**src/rtl/code_conv_pkg.sv**
```systemverilog
// Shared types and stage-geometry helpers for the pipelined Gray/binary converter.
package code_conv_pkg;

  typedef enum logic {
    MODE_G2B = 1'b0,
    MODE_B2G = 1'b1
  } conv_mode_t;

  function automatic int unsigned chunk_size(int unsigned width, int unsigned stages);
    return (stages == 0) ? width : (width + stages - 1) / stages;
  endfunction

  // Low bit index of the binary range resolved by stage k; 0 once the range runs out.
  function automatic int unsigned stage_lo(int unsigned width, int unsigned stages,
                                           int unsigned k);
    int unsigned top;
    top = (k + 1) * chunk_size(width, stages);
    return (top >= width) ? 0 : width - top;
  endfunction

endpackage

```
**src/rtl/code_conv_if.sv**
```systemverilog
// Valid/ready stream bundle carrying both sides of the converter.
interface code_conv_if #(
  parameter int unsigned WIDTH = 8
);
  logic             in_valid;
  logic             in_ready;
  logic [WIDTH-1:0] in_data;
  logic             in_mode;
  logic             out_valid;
  logic             out_ready;
  logic [WIDTH-1:0] out_data;
  logic             out_mode;

  modport master (
    output in_valid, in_data, in_mode, out_ready,
    input  in_ready, out_valid, out_data, out_mode
  );

  modport slave (
    input  in_valid, in_data, in_mode, out_ready,
    output in_ready, out_valid, out_data, out_mode
  );
endinterface

```
**src/rtl/code_conv_stage.sv**
```systemverilog
// One elastic pipeline stage: resolves its slice of the Gray->binary prefix XOR,
// or (stage 0 only) performs the whole binary->Gray conversion.
module code_conv_stage
  import code_conv_pkg::*;
#(
  parameter int unsigned WIDTH  = 8,
  parameter int unsigned STAGES = 2,
  parameter int unsigned K      = 0
) (
  input  logic             clk,
  input  logic             rst_n,
  input  logic             up_valid,
  output logic             up_ready,
  input  logic [WIDTH-1:0] up_data,
  input  conv_mode_t       up_mode,
  output logic             dn_valid,
  input  logic             dn_ready,
  output logic [WIDTH-1:0] dn_data,
  output conv_mode_t       dn_mode
);

  localparam int unsigned C     = chunk_size(WIDTH, STAGES);
  // Slice expressed as distance from the MSB: bits MSB-FIRST down to MSB-LAST.
  localparam int unsigned FIRST = K * C;
  localparam int unsigned LAST  = WIDTH - 1 - stage_lo(WIDTH, STAGES, K);

  logic             valid_q;
  logic [WIDTH-1:0] data_q;
  conv_mode_t       mode_q;
  logic [WIDTH-1:0] work;

  // Bits above this slice arrive already resolved, so the chain carries in from work[MSB-n+1].
  always_comb begin
    work = up_data;
    if (up_mode == MODE_B2G) begin
      if (K == 0) work = up_data ^ (up_data >> 1);
    end else begin
      for (int unsigned n = 1; n < WIDTH; n++) begin
        if (n + 1 > FIRST && n < LAST + 1)
          work[WIDTH-1-n] = work[WIDTH-n] ^ work[WIDTH-1-n];
      end
    end
  end

  assign up_ready = !valid_q || dn_ready;

  always_ff @(posedge clk or negedge rst_n) begin
    if (!rst_n) begin
      valid_q <= 1'b0;
      data_q  <= '0;
      mode_q  <= MODE_G2B;
    end else if (up_ready) begin
      valid_q <= up_valid;
      if (up_valid) begin
        data_q <= work;
        mode_q <= up_mode;
      end
    end
  end

  assign dn_valid = valid_q;
  assign dn_data  = data_q;
  assign dn_mode  = mode_q;

endmodule

```
**src/rtl/code_conv_pipe.sv**
```systemverilog
// Pipelined Gray/binary converter with per-beat direction and valid/ready flow control.
module code_conv_pipe
  import code_conv_pkg::*;
#(
  parameter int unsigned WIDTH  = 8,
  parameter int unsigned STAGES = 2
) (
  input  logic       clk,
  input  logic       rst_n,
  code_conv_if.slave bus
);

  if (WIDTH < 1 || STAGES < 1 || STAGES > WIDTH) begin : g_bad_params
    $error("code_conv_pipe: STAGES must be in 1..WIDTH and WIDTH >= 1");
  end

  logic             valid [STAGES+1];
  logic             ready [STAGES+1];
  logic [WIDTH-1:0] data  [STAGES+1];
  conv_mode_t       mode  [STAGES+1];

  assign valid[0]      = bus.in_valid;
  assign data[0]       = bus.in_data;
  assign mode[0]       = conv_mode_t'(bus.in_mode);
  assign bus.in_ready  = ready[0];

  for (genvar k = 0; k < STAGES; k++) begin : g_stage
    code_conv_stage #(
      .WIDTH (WIDTH),
      .STAGES(STAGES),
      .K     (k)
    ) u_stage (
      .clk     (clk),
      .rst_n   (rst_n),
      .up_valid(valid[k]),
      .up_ready(ready[k]),
      .up_data (data[k]),
      .up_mode (mode[k]),
      .dn_valid(valid[k+1]),
      .dn_ready(ready[k+1]),
      .dn_data (data[k+1]),
      .dn_mode (mode[k+1])
    );
  end

  assign ready[STAGES] = bus.out_ready;
  assign bus.out_valid = valid[STAGES];
  assign bus.out_data  = data[STAGES];
  assign bus.out_mode  = mode[STAGES];

endmodule
```
**src/flat_wrapper.sv**
```systemverilog
// flat-port wrapper written by rule: the top's interface ports become plain ports
module code_conv_pipe_flat import code_conv_pkg::*;
#(
  parameter int unsigned WIDTH  = 8,
  parameter int unsigned STAGES = 2
)
  (clk, rst_n, bus_in_valid, bus_in_data, bus_in_mode, bus_out_ready, bus_in_ready, bus_out_valid, bus_out_data, bus_out_mode);
  code_conv_if #(.WIDTH(WIDTH)) bus_i ();
  input  logic clk;
  input  logic rst_n;
  input wire logic [$bits(bus_i.in_valid)-1:0] bus_in_valid;
  input wire logic [$bits(bus_i.in_data)-1:0] bus_in_data;
  input wire logic [$bits(bus_i.in_mode)-1:0] bus_in_mode;
  input wire logic [$bits(bus_i.out_ready)-1:0] bus_out_ready;
  output wire logic [$bits(bus_i.in_ready)-1:0] bus_in_ready;
  output wire logic [$bits(bus_i.out_valid)-1:0] bus_out_valid;
  output wire logic [$bits(bus_i.out_data)-1:0] bus_out_data;
  output wire logic [$bits(bus_i.out_mode)-1:0] bus_out_mode;
  assign bus_i.in_valid = bus_in_valid;
  assign bus_i.in_data = bus_in_data;
  assign bus_i.in_mode = bus_in_mode;
  assign bus_i.out_ready = bus_out_ready;
  assign bus_in_ready = bus_i.in_ready;
  assign bus_out_valid = bus_i.out_valid;
  assign bus_out_data = bus_i.out_data;
  assign bus_out_mode = bus_i.out_mode;
  code_conv_pipe #(.WIDTH(WIDTH), .STAGES(STAGES)) u_core (.clk(clk), .rst_n(rst_n), .bus(bus_i));
endmodule
```
**config.mk**
```make
export PLATFORM = ihp-sg13g2
export DESIGN_NAME = code_conv_pipe_flat
export DESIGN_NICKNAME = d
export VERILOG_FILES = /design/src/rtl/code_conv_pkg.sv /design/src/rtl/code_conv_if.sv /design/src/rtl/code_conv_stage.sv /design/src/rtl/code_conv_pipe.sv /design/src/flat_wrapper.sv
export SDC_FILE = /design/constraint.sdc
export NUM_CORES = 1
export LEC_CHECK = 0
export BUFFER_PORTS_ARGS = -buffer_cell sg13g2_buf_4
export CAP_MARGIN = 40
export CORE_AREA = 20 20 83 86
export CTS_BUF_LIST = sg13g2_buf_4
export DETAILED_ROUTE_END_ITERATION = 10
export DIE_AREA = 0 0 103 106
export PLACE_DENSITY = 0.81
export SETUP_SLACK_MARGIN = 0.5
export SLEW_MARGIN = 10
export SYNTH_ARGS = -nofsm -noshare
export SYNTH_HDL_FRONTEND = slang
export SYNTH_SLANG_ARGS = --single-unit
```
**constraint.sdc**
```tcl
create_clock -name clk -period 0.8 [get_ports clk]
set_input_delay 0.04 -clock clk [delete_from_list [all_inputs] [get_ports clk]]
set_output_delay 0.04 -clock clk [all_outputs]
set_load 0.02 [all_outputs]
```
==> run_results.csv, run 1 <==
group,metric,value,unit
run_status,status,"complete, but fails checks",
run_status,violated_checks,"setup timing",
power_and_ir_drop,vdd.ir_drop.worst,6.79,mV
sta,final_min_period_over_clock_period,1.05,
finish,post-route-util,0.691,
placed_design,post-dp-hpwl,2240,um
route,route.vias.total,762,
global_routing,grt.overflow.total,0,
worst_setup_path,required_time_reported_for_the_critical_path_endpoint,0.88,ns
finish,net_total_in_the_final_layout,161,
hold_path,min_path_type,"primary input to flop",
global_routing,grt_max_degree,9,
finish,final.fill_count,178,
global_routing,first_pass_grt_wire_length,4820,um
clock_tree,clkSinkCount,20,
sta,grt_setup_unrepaired,"true",
floorplanning,num_tap_cells,0,
sta,max_slew.worst_pin.slew,0.203,ns
floorplanning,die_area,10900,um^2
clock_tree,clock-root-buffer,"sg13g2_buf_4",
sta,period_needed,0.837,ns
clock_tree,clockBufferDepth,2,
clock_tree,num_cts_buffers,5,
clock_tree,htree_num_levels,2,
floorplanning,die_h,106,um
finish,seq_area,1000,um^2
clock_tree,clk_transition_reported_paths,0.04,ns
route,routed-wl-metal4,15,um
sta,final.setup.tns,-0.0943,ns
sta,post-route-worst-setup-slack,-0.0370,ns
route,postRouteWirelength,3120,um
synth,syn_area_per_cell,18.8,um^2
synth,synthDistinctLibCells,19,
clock_tree,post_cts_hold_buffer_count,0,
finish,diodes,0,
floorplanning,io_pins,24,
route,avgRoutedWirePerCell,20.9,um
placed_design,place_congestion,0.496,
worst_setup_path,path_max_fanout,3,
job,max-cap-violations,0,
global_routing,grt_util_all_layers,0.0431,
finish,most_frequent_standard_cell_in_the_layout_excluding_fill_and_tap_cells,"sg13g2_buf_1",
route,wl_metal2,1940,um
power_and_ir_drop,power_density,1220,nW/um^2
clock_tree,worst_skew_pair.late_latency,0.19,ns
finish,final-instance-count-excl-fill,149,
sta,final.setup_skew,0.00614,ns
global_routing,grt_pass1_vias,749,
placed_design,io_buffer_count,23,
floorplanning,placeableCoreArea,3770,um^2
finish,mostFrequentLayoutCells,"19 x sg13g2_buf_1, 17 x sg13g2_buf_4, 15 x sg13g2_buf_8",
power_and_ir_drop,power.static_leakage,97.6,nW
placed_design,postPlaceCellArea,2180,um^2
floorplanning,num_rows,16,
sta,max_freq,1.19,GHz
route,route.metal3.wl,1160,um
sta,timing.hold.ws,0.0100,ns
synth,post_synthesis_cell_area,1820,um^2
synth,synth-seq-cells,20,
floorplanning,initial_utilization,0.483,
sta,timing_hold_violations_final,0,
finish,areaGrowthSynthToFinish,43.1,%
finish,drive_gt1_frac,0.450,
sta,final_number_of_max_transition_violations,0,
finish,multi_input_comb_area,771,um^2
synth,nets_in_the_synthesized_netlist,110,
synth,syn_inst,97,
synth,yosysWarnings,1,
sta,fanout_violations,0,
route,drt_iter0_markers,23,
placed_design,placed_cells_incl_taps,123,
sta,max-slew-margin-rel,0.919,
floorplanning,die_w,103,um
clock_tree,tritoncts,"done",
route,detail_route.first_pass.iterations,4,
global_routing,initial_antenna_violation_count,0,
sta,setup_viol,3,
worst_setup_path,path_class,"flop to flop",
worst_setup_path,arrival,0.91,ns
worst_setup_path,critical_path.startpoint_type,"flop",
synth,synth_sequential_area_ratio,0.538,
route,drc,0,
finish,fin_area,2610,um^2
route,route.detailed.vias_per_inst,5.11,
worst_setup_path,critical_path_capture_point_type,"flop",
route,drtAntennaViolNets,0,
## routing by layer
| metal | part of all wire | vias up | global-route usage |
|---|---|---|---|
| Metal4 | 0.0048 | 0 | 0 |
| Metal2 | 0.62 | 323 | 0.130 |
| Metal3 | 0.37 | 4 | 0.0543 |
| Metal5 | 0 | - | 0 |
| Metal1 | - | 435 | - |
## registers in the layout, indices dropped and copies added, names as in the netlist
name                             flops
u_core.g_stage.u_stage.dn_data      16
u_core.g_stage.u_stage.dn_mode       2
u_core.g_stage.u_stage.dn_valid      2
## area by class of cell
cell class / instances / area share
Clock buffer: 5 / 0.0278
Clock inverter: 3 / 0.00626
Inverter: 1 / 0.00209
Multi-Input combinational cell: 66 / 0.296
Sequential cell: 20 / 0.385
Timing Repair Buffer: 54 / 0.283
## worst max-delay path, stage by stage (launching register included)
cell	delay (ns)
sg13g2_dfrbpq_2	0.19
sg13g2_xnor2_1	0.19
sg13g2_xnor2_1	0.13
sg13g2_or4_1	0.17
sg13g2_nand3_1	0.04
## what timing repair did
item | in CTS | in global routing
pin swaps | 7 | 4
setup endpoints to repair | 31 | 31
setup buffers | 16 | 2
resized for setup | 37 | 1
gates cloned | 0 | 0
## path summary, 6_finish.rpt
path	startpoint	to	slack (ns)	cells past startpoint
worst max-delay path	u_core.g_stage[0].u_stage.dn_data[3]$_DFFE_PN0P_	u_core.g_stage[1].u_stage.dn_data[0]$_DFFE_PN0P_	-0.04	4
worst min-delay path	bus_in_valid	u_core.g_stage[0].u_stage.dn_valid$_DFFE_PN0P_	0.01	2
worst max register to register	u_core.g_stage[0].u_stage.dn_data[3]$_DFFE_PN0P_	u_core.g_stage[1].u_stage.dn_data[0]$_DFFE_PN0P_	-0.04	4
worst min register to register	u_core.g_stage[0].u_stage.dn_data[5]$_DFFE_PN0P_	u_core.g_stage[0].u_stage.dn_data[5]$_DFFE_PN0P_	0.29	2
max in group asynchronous	rst_n	u_core.g_stage[1].u_stage.dn_valid$_DFFE_PN0P_	0.56	2
min in group asynchronous	rst_n	u_core.g_stage[0].u_stage.dn_data[7]$_DFFE_PN0P_	0.04	1
## report_power, final
group,internal (mW),switching [mW]
registers,1.67,0.108
clock network,0.241,0.226
logic,0.582,0.354
## Yosys cell counts
| cell | number | area, um^2 |
|---|---|---|
| sg13g2_or4_1 | 1 | 14.5 |
| sg13g2_xnor2_1 | 9 | 131 |
| sg13g2_o21ai_1 | 11 | 99.8 |
| sg13g2_nor2_1 | 2 | 14.5 |
| sg13g2_and3_1 | 1 | 12.7 |
| sg13g2_nand3_1 | 3 | 27.2 |
| sg13g2_mux2_2 | 1 | 20.0 |
| sg13g2_buf_8 | 2 | 47.2 |
| sg13g2_nor2b_1 | 2 | 18.1 |
| sg13g2_a21o_1 | 1 | 12.7 |
| sg13g2_xor2_1 | 6 | 87.1 |
| sg13g2_mux2_1 | 5 | 90.7 |
| sg13g2_buf_1 | 8 | 58.1 |
| sg13g2_nand2_1 | 16 | 116 |
| sg13g2_nand2b_1 | 3 | 27.2 |
| sg13g2_inv_1 | 1 | 5.44 |
| sg13g2_nand2_2 | 2 | 21.8 |
| sg13g2_nand3b_1 | 3 | 38.1 |
| sg13g2_dfrbpq_1 | 20 | 980 |
## metrics by stage
| stage | worst slack [ns] | power [mW] |
|---|---|---|
| detailed placement | -0.0293 | 2.41 |
| floorplan | -0.105 | 2.18 |
| global placement | 0.00924 | 2.39 |
| CTS | -0.00563 | 3.18 |
| global route | -0.0832 | 3.32 |
| finish | -0.0370 | 3.18 |
## cells by family (layout without fill, tap and decap cells)
kind of cell | count (synthesis) | count (layout) | share of synthesized area
flops | 20 | 20 | 0.538
mux | 6 | 6 | 0.0608
simple gates | 33 | 33 | 0.159
compound gates | 12 | 12 | 0.0618
buf+inv | 11 | 63 | 0.0608
xor+xnor | 15 | 15 | 0.120
No activity file was read; power rests on OpenSTA's default activity.
==> inputs of run 2 (changes only) <==
- CELL_PAD_IN_SITES_DETAIL_PLACEMENT: not set -> 0
- CELL_PAD_IN_SITES_GLOBAL_PLACEMENT: not set -> 1
- CORE_AREA: 20 20 83 86 -> not set
- CORE_MARGIN: not set -> 20
- CORE_UTILIZATION: not set -> 40
- DIE_AREA: 0 0 103 106 -> not set
- PLACE_DENSITY: 0.81 -> 0.85
==> run_results.csv, run 2 (synthesis results as in run 1) <==
group,metric,value,unit
run_status,status,"finished, final reports clean",
global_routing,grt.overflow.total,0,
clock_tree,clk_transition_reported_paths,0.04,ns
power_and_ir_drop,power.clock.fraction,0.144,
sta,max-slew-margin-rel,0.940,
worst_setup_path,path_max_fanout,3,
placed_design,post-dp-hpwl,2200,um
worst_setup_path,critical_path.startpoint_type,"flop",
power_and_ir_drop,power_density,1220,nW/um^2
finish,drive_gt1_frac,0.436,
worst_setup_path,reg2reg_slack,0.01,ns
sta,fanout_violations,0,
floorplanning,placeableCoreArea,4320,um^2
floorplanning,io_pins,24,
power_and_ir_drop,combPwrFrac,0.293,
placed_design,postPlaceCellArea,2170,um^2
job,max-cap-violations,0,
worst_setup_path,path_class,"flop to flop",
sta,max_slew.worst_pin.slew,0.151,ns
sta,final.setup_skew,0.00408,ns
clock_tree,clockBufferDepth,2,
clock_tree,htree_num_levels,2,
clock_tree,worst_skew_pair.late_latency,0.19,ns
power_and_ir_drop,vdd.ir_drop.worst,5.83,mV
floorplanning,initial_utilization,0.422,
floorplanning,die_w,107,um
power_and_ir_drop,netSwitchingFraction,0.214,
finish,most_frequent_standard_cell_in_the_layout_excluding_fill_and_tap_cells,"sg13g2_buf_1",
global_routing,first_pass_grt_wire_length,4790,um
global_routing,grt_pass1_vias,826,
sta,timing.hold.ws,0.0117,ns
route,drc,0,
clock_tree,clock-root-buffer,"sg13g2_buf_4",
sta,grt_setup_unrepaired,"true",
sta,final.setup.tns,0,ns
sta,final_number_of_max_transition_violations,0,
route,drt_iter0_markers,23,
finish,net_total_in_the_final_layout,161,
floorplanning,die_h,107,um
route,route.vias.total,750,
finish,mostFrequentLayoutCells,"20 x sg13g2_buf_1, 17 x sg13g2_buf_4, 14 x sg13g2_buf_8",
sta,setup_viol,0,
power_and_ir_drop,seq_power_share,0.563,
global_routing,grt_util_all_layers,0.0397,
finish,multi_input_comb_area,771,um^2
global_routing,initial_antenna_violation_count,0,
clock_tree,clkSinkCount,20,
finish,largest_register_ff_count,16,
finish,fin_area,2590,um^2
placed_design,io_buffer_count,23,
route,avgRoutedWirePerCell,19.7,um
hold_path,min_path_type,"primary input to flop",
power_and_ir_drop,internal-power,2.48,mW
finish,final.fill_count,228,
route,drtAntennaViolNets,0,
floorplanning,num_tap_cells,0,
sta,timing_hold_violations_final,0,
floorplanning,num_rows,17,
sta,period_needed,0.787,ns
finish,seq_area,1000,um^2
power_and_ir_drop,power.static_leakage,130,nW
global_routing,grt_max_degree,9,
floorplanning,die_area,11600,um^2
sta,final_min_period_over_clock_period,0.983,
finish,diodes,0,
clock_tree,post_cts_hold_buffer_count,0,
route,detail_route.first_pass.iterations,3,
worst_setup_path,arrival,0.86,ns
worst_setup_path,critical_path_capture_point_type,"flop",
placed_design,place_congestion,0.517,
finish,areaGrowthSynthToFinish,42.1,%
worst_setup_path,required_time_reported_for_the_critical_path_endpoint,0.87,ns
route,postRouteWirelength,2930,um
route,route.detailed.vias_per_inst,5.03,
sta,max_freq,1.27,GHz
clock_tree,tritoncts,"done",
power_and_ir_drop,power.switching,0.674,mW
clock_tree,num_cts_buffers,5,
==> run 2: cell type report <==
type	instances	area share
multi-input cells	66	0.298
clock buffers	5	0.0280
inverters	1	0.00210
repair buffers	54	0.279
flip-flops and latches	20	0.387
clock inverters	3	0.00631
==> run 2: per-layer routing <==
metal	vias up	GRT usage	routed length, um	share of wire
Metal1	433	-	-	-
Metal2	313	0.109	1720	0.59
Metal3	4	0.0566	1190	0.40
Metal4	0	0	26	0.0089
Metal5	-	0	0	0
==> run 2: metrics by stage <==
stage / instances / util / total power, mW / worst slack, ns
floorplan: 97 / - / 2.18 / -0.105
global placement: 121 / 0.502 / 2.39 / 0.0286
detailed placement: 121 / 0.502 / 2.41 / -0.0155
CTS: 144 / 0.585 / 3.14 / 0.00796
global route: 149 / 0.600 / 3.29 / -0.0574
finish: 149 / 0.600 / 3.15 / 0.0132
==> run 2: timing repair <==
item	4_1_cts	5_1_grt
gates resized for setup	28	6
endpoints found under the setup margin	39	31
setup buffers	15	5
pin swaps	7	4
==> run 2: power groups by stage <==
stage               logic, mW  registers (mW)  clock network, mW
global placement        0.644            1.74                  0
floorplan               0.448            1.73                  0
finish                  0.922            1.78              0.454
detailed placement      0.653            1.75                  0
CTS                     0.906            1.77              0.466
global route            0.996            1.79              0.503
==> run 2: worst max-delay path: stages (launching register included) <==
cell             delay, ns
sg13g2_dfrbpq_2       0.19
sg13g2_xnor2_1        0.13
sg13g2_xnor2_1        0.14
sg13g2_or4_1          0.17
sg13g2_nand3_1        0.04
==> run 2: final timing paths <==
path                                                                   from                                          endpoint  cells past startpoint
setup / recovery           u_core.g_stage[0].u_stage.dn_data[3]$_DFFE_PN0P_  u_core.g_stage[1].u_stage.dn_data[0]$_DFFE_PN0P_                      4
max in group asynchronous                                             rst_n  u_core.g_stage[1].u_stage.dn_data[7]$_DFFE_PN0P_                      2
setup reg to reg           u_core.g_stage[0].u_stage.dn_data[3]$_DFFE_PN0P_  u_core.g_stage[1].u_stage.dn_data[0]$_DFFE_PN0P_                      4
hold / removal                                                 bus_in_valid    u_core.g_stage[0].u_stage.dn_valid$_DFFE_PN0P_                      2
min in group asynchronous                                             rst_n    u_core.g_stage[0].u_stage.dn_valid$_DFFE_PN0P_                      1
hold reg to reg            u_core.g_stage[0].u_stage.dn_data[5]$_DFFE_PN0P_  u_core.g_stage[0].u_stage.dn_data[5]$_DFFE_PN0P_                      2
==> inputs of run 3 (changes only) <==
- REMOVE_ABC_BUFFERS: not set -> 1
==> run_results.csv, run 3 (synthesis results as in run 1) <==
group,metric,value,unit
run_status,status,"complete, but fails checks",
sta,timing.hold.ws,0.0180,ns
floorplanning,die_w,107,um
route,avgRoutedWirePerCell,19.8,um
hold_path,min_path_type,"primary input to flop",
sta,period_needed,0.837,ns
route,routed-wl-metal4,27,um
clock_tree,clockBufferDepth,2,
sta,max-slew-margin-rel,0.939,
power_and_ir_drop,report.power.total,3.13,mW
hold_path,holdCritStartpoint,"bus_in_valid",
power_and_ir_drop,netSwitchingFraction,0.209,
sta,setup_viol,2,
finish,net_total_in_the_final_layout,159,
power_and_ir_drop,power.switching,0.653,mW
finish,drive_gt1_frac,0.424,
floorplanning,placeableCoreArea,4320,um^2
finish,final-instance-count-excl-fill,144,
placed_design,pre_cts_ws,-0.0157,ns
sta,max_slew.worst_pin.slew,0.153,ns
worst_setup_path,critical_path.cell_chain,"xnor2_1 -> buf_1 -> xnor2_1 -> a21o_1 -> nand3_1",
route,detail_route.first_pass.iterations,4,
worst_setup_path,worstSetupStartpoint,"u_core.g_stage[0].u_stage.dn_data[4]$_DFFE_PN0P_",
global_routing,use_metal3,0.0615,
job,max-cap-violations,0,
sta,max_freq,1.19,GHz
worst_setup_path,critical-path-max-stage-delay,0.19,ns
floorplanning,io_pins,24,
sta,final_min_period_over_clock_period,1.05,
global_routing,gr-max-usage-layer,"Metal2",
sta,grt_setup_unrepaired,"true",
route,drtAntennaViolNets,0,
global_routing,grt.overflow.total,0,
route,drt_iter0_markers,34,
clock_tree,clk_transition_reported_paths,0.04,ns
floorplanning,die_area,11600,um^2
clock_tree,num_cts_buffers,5,
placed_design,placed_cells_incl_taps,124,
finish,areaGrowthSynthToFinish,41.3,%
clock_tree,tritoncts,"done",
global_routing,grt_max_degree,9,
route,drc,0,
sta,final_number_of_max_transition_violations,0,
global_routing,initial_antenna_violation_count,0,
finish,most_frequent_standard_cell_in_the_layout_excluding_fill_and_tap_cells,"sg13g2_buf_4",
floorplanning,num_rows,17,
worst_setup_path,worst_r2r_startpoint,"u_core.g_stage[0].u_stage.dn_data[4]$_DFFE_PN0P_",
worst_setup_path,cp_slowest_cell,"sg13g2_dfrbpq_1",
sta,post-route-worst-setup-slack,-0.0369,ns
global_routing,grt_pass1_vias,773,
placed_design,postPlaceCellArea,2180,um^2
route,wl_metal2,1650,um
floorplanning,die_h,107,um
worst_setup_path,arrival,0.91,ns
worst_setup_path,required_time_reported_for_the_critical_path_endpoint,0.87,ns
floorplanning,initial_utilization,0.422,
route,route.vias.total,735,
global_routing,first_pass_grt_wire_length,4540,um
finish,mostFrequentLayoutCells,"18 x sg13g2_buf_4, 16 x sg13g2_buf_8, 16 x sg13g2_buf_1",
clock_tree,clkSinkCount,20,
route,postRouteWirelength,2860,um
clock_tree,htree_num_levels,2,
power_and_ir_drop,power.clock.fraction,0.139,
finish,largest_register_ff_count,16,
placed_design,post-dp-hpwl,2170,um
route,route.detailed.vias_per_inst,5.10,
power_and_ir_drop,seq_power_share,0.566,
power_and_ir_drop,internal-power,2.48,mW
power_and_ir_drop,power_density,1220,nW/um^2
sta,fanout_violations,0,
power_and_ir_drop,vdd.ir_drop.worst,7.38,mV
worst_setup_path,path_max_fanout,3,
power_and_ir_drop,power.static_leakage,132,nW
global_routing,grt_util_all_layers,0.0371,
finish,diodes,0,
power_and_ir_drop,combPwrFrac,0.295,
worst_setup_path,path_class,"flop to flop",
global_routing,metal4_usage,0,
clock_tree,worst_skew_pair.late_latency,0.19,ns
finish,final.fill_count,226,
sta,final.setup.tns,-0.0537,ns
sta,timing_hold_violations_final,0,
worst_setup_path,worst_path_most_repeated_cell,"sg13g2_xnor2_1",
finish,fin_area,2570,um^2
placed_design,io_buffer_count,23,
worst_setup_path,critical_path.startpoint_type,"flop",
clock_tree,clock-root-buffer,"sg13g2_buf_4",
worst_setup_path,critical_path_capture_point_type,"flop",
run_status,violated_checks,"setup timing",
finish,post-route-util,0.596,
placed_design,place_congestion,0.487,
sta,final.setup_skew,0.00507,ns
route,route.metal3.wl,1180,um
global_routing,gr-usage-metal2,0.0906,
floorplanning,num_tap_cells,0,
[run 3: routing by layer]
metal | vias to the layer above | part of all wire
Metal1 | 425 | -
Metal2 | 306 | 0.58
Metal3 | 4 | 0.41
Metal4 | 0 | 0.0094
Metal5 | - | 0
[run 3: cell type report]
cell class	instances	area, um^2	area share
flip-flops and latches	20	1000	0.389
inverters	1	5.44	0.00211
clock buffers	5	72.6	0.0282
repair buffers	52	746	0.290
multi-input cells	66	749	0.291
[run 3: path summary, 6_finish.rpt]
path | end | slack [ns] | cells past startpoint
max in group asynchronous | u_core.g_stage[0].u_stage.dn_valid$_DFFE_PN0P_ | 0.55 | 2
worst max register to register | u_core.g_stage[1].u_stage.dn_data[1]$_DFFE_PN0P_ | -0.04 | 5
min in group asynchronous | u_core.g_stage[1].u_stage.dn_data[6]$_DFFE_PN0P_ | 0.06 | 1
worst max-delay path | u_core.g_stage[1].u_stage.dn_data[1]$_DFFE_PN0P_ | -0.04 | 5
worst min-delay path | u_core.g_stage[0].u_stage.dn_valid$_DFFE_PN0P_ | 0.02 | 2
worst min register to register | u_core.g_stage[0].u_stage.dn_data[5]$_DFFE_PN0P_ | 0.30 | 2
[run 3: worst max-delay path, delay by kind of cell, from the launching register on]
kind	cells	cell delay [ns]
DFF	1	0.19
and+or+nand+nor	1	0.05
AOI/OAI and AO/OA	1	0.13
buffers and inverters	1	0.11
xor gates and xnor gates	2	0.24
[run 3: repair_timing]
action / 4_1_cts / 5_1_grt
pin swaps: 6 / 9
gates resized for setup: 19 / 20
setup buffers: 12 / 3
setup endpoints to repair: 31 / 31
gates cloned: 0 / 0
hold buffers: 0 / 0
[run 3: power groups by stage]
stage	combinational [mW]	clock (mW)	sequential, mW
2_1_floorplan	0.258	0	1.80
3_3_place_gp	0.646	0	1.73
3_5_place_dp	0.656	0	1.74
4_1_cts	0.876	0.440	1.76
5_1_grt	0.999	0.476	1.79
6_report	0.923	0.435	1.77
